`src/rtl/demux_8_dispatch_if.sv`:
```
// Handshake bundle for the 1-to-8 distributor: one upstream word port and
// eight per-channel holding-register outputs.
interface demux_8_dispatch_if #(
    parameter int unsigned WIDTH = 8
);
    localparam int unsigned N_CH = 8;

    logic                    nCS;
    logic [2:0]              addr;
    logic                    bcast;
    logic [WIDTH-1:0]        din;
    logic                    in_valid;
    logic                    in_ready;
    logic [N_CH*WIDTH-1:0]   out_data;
    logic [N_CH-1:0]         out_valid;
    logic [N_CH-1:0]         out_ready;

    // Upstream producer and downstream consumers drive through master.
    modport master (
        output nCS, addr, bcast, din, in_valid, out_ready,
        input  in_ready, out_data, out_valid
    );

    modport slave (
        input  nCS, addr, bcast, din, in_valid, out_ready,
        output in_ready, out_data, out_valid
    );
endinterface

```
`src/rtl/demux_8_dispatch.sv`:
```
// Registered 1-to-8 distributor: one-entry holding register per channel,
// addressed or broadcast writes, and an accepted-word counter.
module demux_8_dispatch #(
    parameter int unsigned WIDTH = 8,
    parameter int unsigned CNT_W = 16
) (
    input  logic               clk,
    input  logic               nRST,
    demux_8_dispatch_if.slave  bus,
    output logic [CNT_W-1:0]   acc_cnt
);
    localparam int unsigned N_CH = 8;

    logic [N_CH-1:0]       slot_free_c;
    logic [N_CH-1:0]       load_c;
    logic                  in_ready_c;
    logic                  accept_c;

    logic [N_CH-1:0]       valid_d, valid_q;
    logic [N_CH*WIDTH-1:0] data_d,  data_q;
    logic [CNT_W-1:0]      cnt_d,   cnt_q;

    // Acceptance: a slot draining this cycle counts as free; broadcast needs all.
    always_comb begin
        slot_free_c = ~valid_q | bus.out_ready;
        in_ready_c  = 1'b0;
        if (!bus.nCS) begin
            if (bus.bcast) in_ready_c = &slot_free_c;
            else           in_ready_c = slot_free_c[bus.addr];
        end
        accept_c = bus.in_valid & in_ready_c;
        load_c   = '0;
        if (accept_c) begin
            if (bus.bcast) load_c = '1;
            else           load_c = N_CH'(1) << bus.addr;
        end
    end

    // Per-channel full/empty next state and data capture.
    always_comb begin
        valid_d = valid_q;
        data_d  = data_q;
        cnt_d   = cnt_q;
        for (int unsigned i = 0; i < N_CH; i++) begin
            if (load_c[i]) begin
                valid_d[i]              = 1'b1;
                data_d[i*WIDTH +: WIDTH] = bus.din;
            end else if (bus.out_ready[i]) begin
                valid_d[i] = 1'b0;
            end
        end
        if (accept_c) cnt_d = cnt_q + CNT_W'(1);
    end

    // State registers with synchronous active-low reset.
    always_ff @(posedge clk) begin
        if (!nRST) begin
            valid_q <= '0;
            data_q  <= '0;
            cnt_q   <= '0;
        end else begin
            valid_q <= valid_d;
            data_q  <= data_d;
            cnt_q   <= cnt_d;
        end
    end

    assign bus.in_ready  = in_ready_c;
    assign bus.out_valid = valid_q;
    assign bus.out_data  = data_q;
    assign acc_cnt       = cnt_q;
endmodule

```
`src/flat_wrapper.sv`:
```
// flat-port wrapper written by rule: the top's interface ports become plain ports
module demux_8_dispatch_flat 
#(
    parameter int unsigned WIDTH = 8,
    parameter int unsigned CNT_W = 16
)
  (clk, nRST, acc_cnt, bus_nCS, bus_addr, bus_bcast, bus_din, bus_in_valid, bus_out_ready, bus_in_ready, bus_out_data, bus_out_valid);
  demux_8_dispatch_if #(.WIDTH(WIDTH)) bus_i ();
  input  logic clk;
  input  logic nRST;
  output logic [CNT_W-1:0] acc_cnt;
  input wire logic [$bits(bus_i.nCS)-1:0] bus_nCS;
  input wire logic [$bits(bus_i.addr)-1:0] bus_addr;
  input wire logic [$bits(bus_i.bcast)-1:0] bus_bcast;
  input wire logic [$bits(bus_i.din)-1:0] bus_din;
  input wire logic [$bits(bus_i.in_valid)-1:0] bus_in_valid;
  input wire logic [$bits(bus_i.out_ready)-1:0] bus_out_ready;
  output wire logic [$bits(bus_i.in_ready)-1:0] bus_in_ready;
  output wire logic [$bits(bus_i.out_data)-1:0] bus_out_data;
  output wire logic [$bits(bus_i.out_valid)-1:0] bus_out_valid;
  assign bus_i.nCS = bus_nCS;
  assign bus_i.addr = bus_addr;
  assign bus_i.bcast = bus_bcast;
  assign bus_i.din = bus_din;
  assign bus_i.in_valid = bus_in_valid;
  assign bus_i.out_ready = bus_out_ready;
  assign bus_in_ready = bus_i.in_ready;
  assign bus_out_data = bus_i.out_data;
  assign bus_out_valid = bus_i.out_valid;
  demux_8_dispatch #(.WIDTH(WIDTH), .CNT_W(CNT_W)) u_core (.clk(clk), .nRST(nRST), .bus(bus_i), .acc_cnt(acc_cnt));
endmodule
```
`config.mk`:
```
export PLATFORM = asap7
export DESIGN_NAME = demux_8_dispatch_flat
export DESIGN_NICKNAME = d
export VERILOG_FILES = /design/src/rtl/demux_8_dispatch_if.sv /design/src/rtl/demux_8_dispatch.sv /design/src/flat_wrapper.sv
export SDC_FILE = /design/constraint.sdc
export NUM_CORES = 1
export LEC_CHECK = 0
export ABC_AREA = 1
export BUFFER_PORTS_ARGS = -buffer_cell BUFx4_ASAP7_75t_R
export CORE_MARGIN = 1
export CORE_UTILIZATION = 35
export CORNER = WC
export CTS_BUF_LIST = BUFx4_ASAP7_75t_R
export CTS_CLUSTER_DIAMETER = 25
export DETAILED_ROUTE_END_ITERATION = 16
export GPL_TIMING_DRIVEN = 1
export PLACE_DENSITY_LB_ADDON = 0.05
export SLEW_MARGIN = 10
export SYNTH_ARGS = -nofsm -noshare
export SYNTH_HDL_FRONTEND = slang
export SYNTH_SLANG_ARGS = --single-unit
```
`constraint.sdc`:
```
# times in ps, capacitances in fF
create_clock -name clk -period 1070 [get_ports clk]
set_input_delay 53.5 -clock clk [delete_from_list [all_inputs] [get_ports clk]]
set_output_delay 53.5 -clock clk [all_outputs]
set_load 5 [all_outputs]
```
==> qor.yml <==
status: "finished clean"
period_share_pct: 53.9
finalCriticalPeriod_ps: 576
path_clk_slew_ps: 40
peakVddDrop_mv: 0.568
drive_gt1_share_pct: 24.7
synthCells: 577
drt_iter0_markers: 79
netlist_area_um2: 76.8
cap_violations: 0
drcViolationCount: 0
synthTopCellsByCount: "INVx1 (106), AOI21x1 (95), DFFHQNx1 (88)"
placed_area_um2: 86.2
worst-setup-path-type: "reg2reg"
cpLargestDelayFamily: "simple AND/OR/NAND/NOR gates"
cts_resized: 0
grt_use_total_pct: 7.17
cp-start-kind: "flop"
p_int_uw: 109
routed_wl_um: 1640
timing.critical_path.buf_inv: 1
grt_pass1_vias: 4793
finalWeightedCongestion: 0.518
clock_power_share_pct: 27.4
cts-root-buf: "BUFx4"
critPathSlowestCell: "BUFx5"
maxSlewViolCount: 0
synth_most_common_cell: "INVx1"
crit_fanout: 53
cts_max_level: 3
holdBufCountCts: 2
ys_top_cells_by_area: "DFFHQNx1 (33%), AOI21x1 (14%), NAND3x1 (14%)"
powerDensity_nw_per_um2: 1840
initial_utilization_pct: 35.7
switching_power_uw: 52.4
core_um2: 215
fin_skew_ps: 6.99
numCtsBuffers: 9
core.rowCount: 54
timing.final.ws_setup_ps: 494
die_x_um: 16.8
seq_area_um2: 25.7
sw_frac_of_total_pct: 32.3
ant_nets: 0
yosysTopAreaCell: "DFFHQNx1"
drt-vias-per-instance: 6.46
dr.pass1.iters: 3
arrival_ps: 646
pwr-share-seq_pct: 50.0
leakagePower_uw: 1.17
clock.fmax_ghz: 1.74
min_path_type: "in2reg"
yosysTopAreaCellShare_pct: 33.4
num_antenna_cells: 0
syn_avg_cell_area_um2: 0.133
seq_area_frac_synth_pct: 33.4
grt-ovfl-total: 0
tritoncts: "done"
post-cts-setup-buffer-count: 0
critPathMostFrequentCell: "AOI21x1"
finalSetupTns_ps: 0
vias: 5039
cpPeakStageDelay_ps: 126
combPwrFrac_pct: 22.7
fill_cells: 1092
relSlewSlack_pct: 8.57
pre_cts_slack_ps: 496
multi_input_area_um2: 40.5
grt_pass1_wl_um: 2560
required_ps: 1139
io_pins: 113
placedCellCount: 757
final_cells: 780
cts.sinks: 88
tightest_slew_ps: 293
finalHoldViolations: 0
crit_path_cell_trace: "OAI22x1 -> NOR2x1 -> NAND2x1 -> AOI21x1 -> OAI21x1 -> NOR2x2 -> BUFx5 -> NAND3x1 -> AOI21x1"
ys.warnings.count: 1
setup.worst_path.end_class: "flop"
area_growth_pct: 14.8
synth_seq_cells: 88
fp.dieArea_um2: 283
syn-num-nets: 601
clk_path_buf_depth: 2
rsz0062_at_grt: "false"
grt_max_degree: 63
synth_ff_type: "DFFHQNx1"
nets: 691
fin_area_um2: 88.2
wl_per_cell_um: 2.10
die_h_um: 16.8
yosysUniqueCellTypes: 23
hpwl_um: 1170
setup_violations: 0
clk_latency_ps: 96
port_buffers: 112
async_flop_share_pct: 0
==> logic make-up (layout without fill, tap and decap cells) <==
group	count (synthesis)	count (layout)	share of synthesized area [%]
AO/OA/AOI/OAI	188	188	28.3
XOR/XNOR	10	10	2.11
buffers and inverters	153	248	13.9
flip-flops	88	88	33.4
AND/OR/NAND/NOR	138	138	22.3
==> final cells by class <==
cell class / count / share of cell area (%)
repair buffers: 125 / 14.2
inverters: 107 / 5.47
well taps: 108 / 3.57
flip-flops and latches: 88 / 29.1
clock inverters: 3 / 0.264
clock buffers: 13 / 1.50
multi-input cells: 336 / 45.9
==> flip-flops by register name (all words and copies together) (netlist names) <==
signal	flops
u_core.acc_cnt	16
u_core.bus.out_valid	8
u_core.bus.out_data	64
==> worst reg2reg max path: cells and delay by family (launching register included) <==
family / cells / stage delay, ps
flops: 1 / 112
compound gates: 4 / 121
simple gates: 4 / 190
buf+inv: 1 / 128
==> per-layer routing <==
| layer | up-vias | wire, um | GRT usage (%) |
|---|---|---|---|
| M7 | - | 0 | 0 |
| M3 | 193 | 789 | 14.1 |
| M1 | 2030 | - | - |
| M4 | 69 | 108 | 2.38 |
| M5 | 0 | 55 | 1.96 |
| M6 | 0 | 0 | 0 |
| M2 | 2747 | 685 | 16.5 |
==> cells in the final DEF, fill, tap and decap left out, types with 2 or more instances in the layout <==
master,synthesis,routed
AND3x1,9,9
BUFx2,21,10
NAND3x1,66,66
NOR2x1,12,12
AO21x1,10,10
BUFx4,2,125
OR2x2,6,6
AOI21x1,95,95
AND2x2,4,4
NAND2x1,35,35
XOR2x2,9,9
NOR2x2,4,4
DFFHQNx1,88,88
OAI21x1,79,79
OAI22x1,4,4
BUFx5,0,3
AND4x1,2,2
INVx1,106,105
==> power groups by stage <==
stage	Sequential, uW	Clock (uW)	Combinational, uW
after floorplan	84.2	0	31.5
after global placement	84.4	0	36.7
after detailed placement	84.4	0	36.9
after CTS	81.0	45.5	37.0
after global routing	81.1	48.0	38.6
final	81.0	44.4	36.8
==> path summary, 6_finish.rpt <==
check                                                           from                              endpoint  slack [ps]  cells past startpoint
worst min-delay path                                bus_out_ready[3]  u_core.bus.out_valid[3]$_SDFFE_PN0P_           4                      4
worst max register to register  u_core.bus.out_valid[3]$_SDFFE_PN0P_  u_core.bus.out_data[34]$_SDFFE_PN0P_         494                      9
worst min register to register  u_core.bus.out_data[28]$_SDFFE_PN0P_  u_core.bus.out_data[28]$_SDFFE_PN0P_          92                      3
worst max-delay path            u_core.bus.out_valid[3]$_SDFFE_PN0P_  u_core.bus.out_data[34]$_SDFFE_PN0P_         494                      9
==> through the flow <==
step | util, % | power (uW) | hold slack (ps)
2_1_floorplan | - | 116 | 54.4
3_3_place_gp | 40.1 | 121 | 92.8
3_5_place_dp | 40.1 | 121 | 93.4
4_1_cts | 40.9 | 164 | 0.362
5_1_grt | 41.0 | 168 | 0.979
6_report | 41.0 | 162 | 3.92
Power figures use the tool's default switching activity.
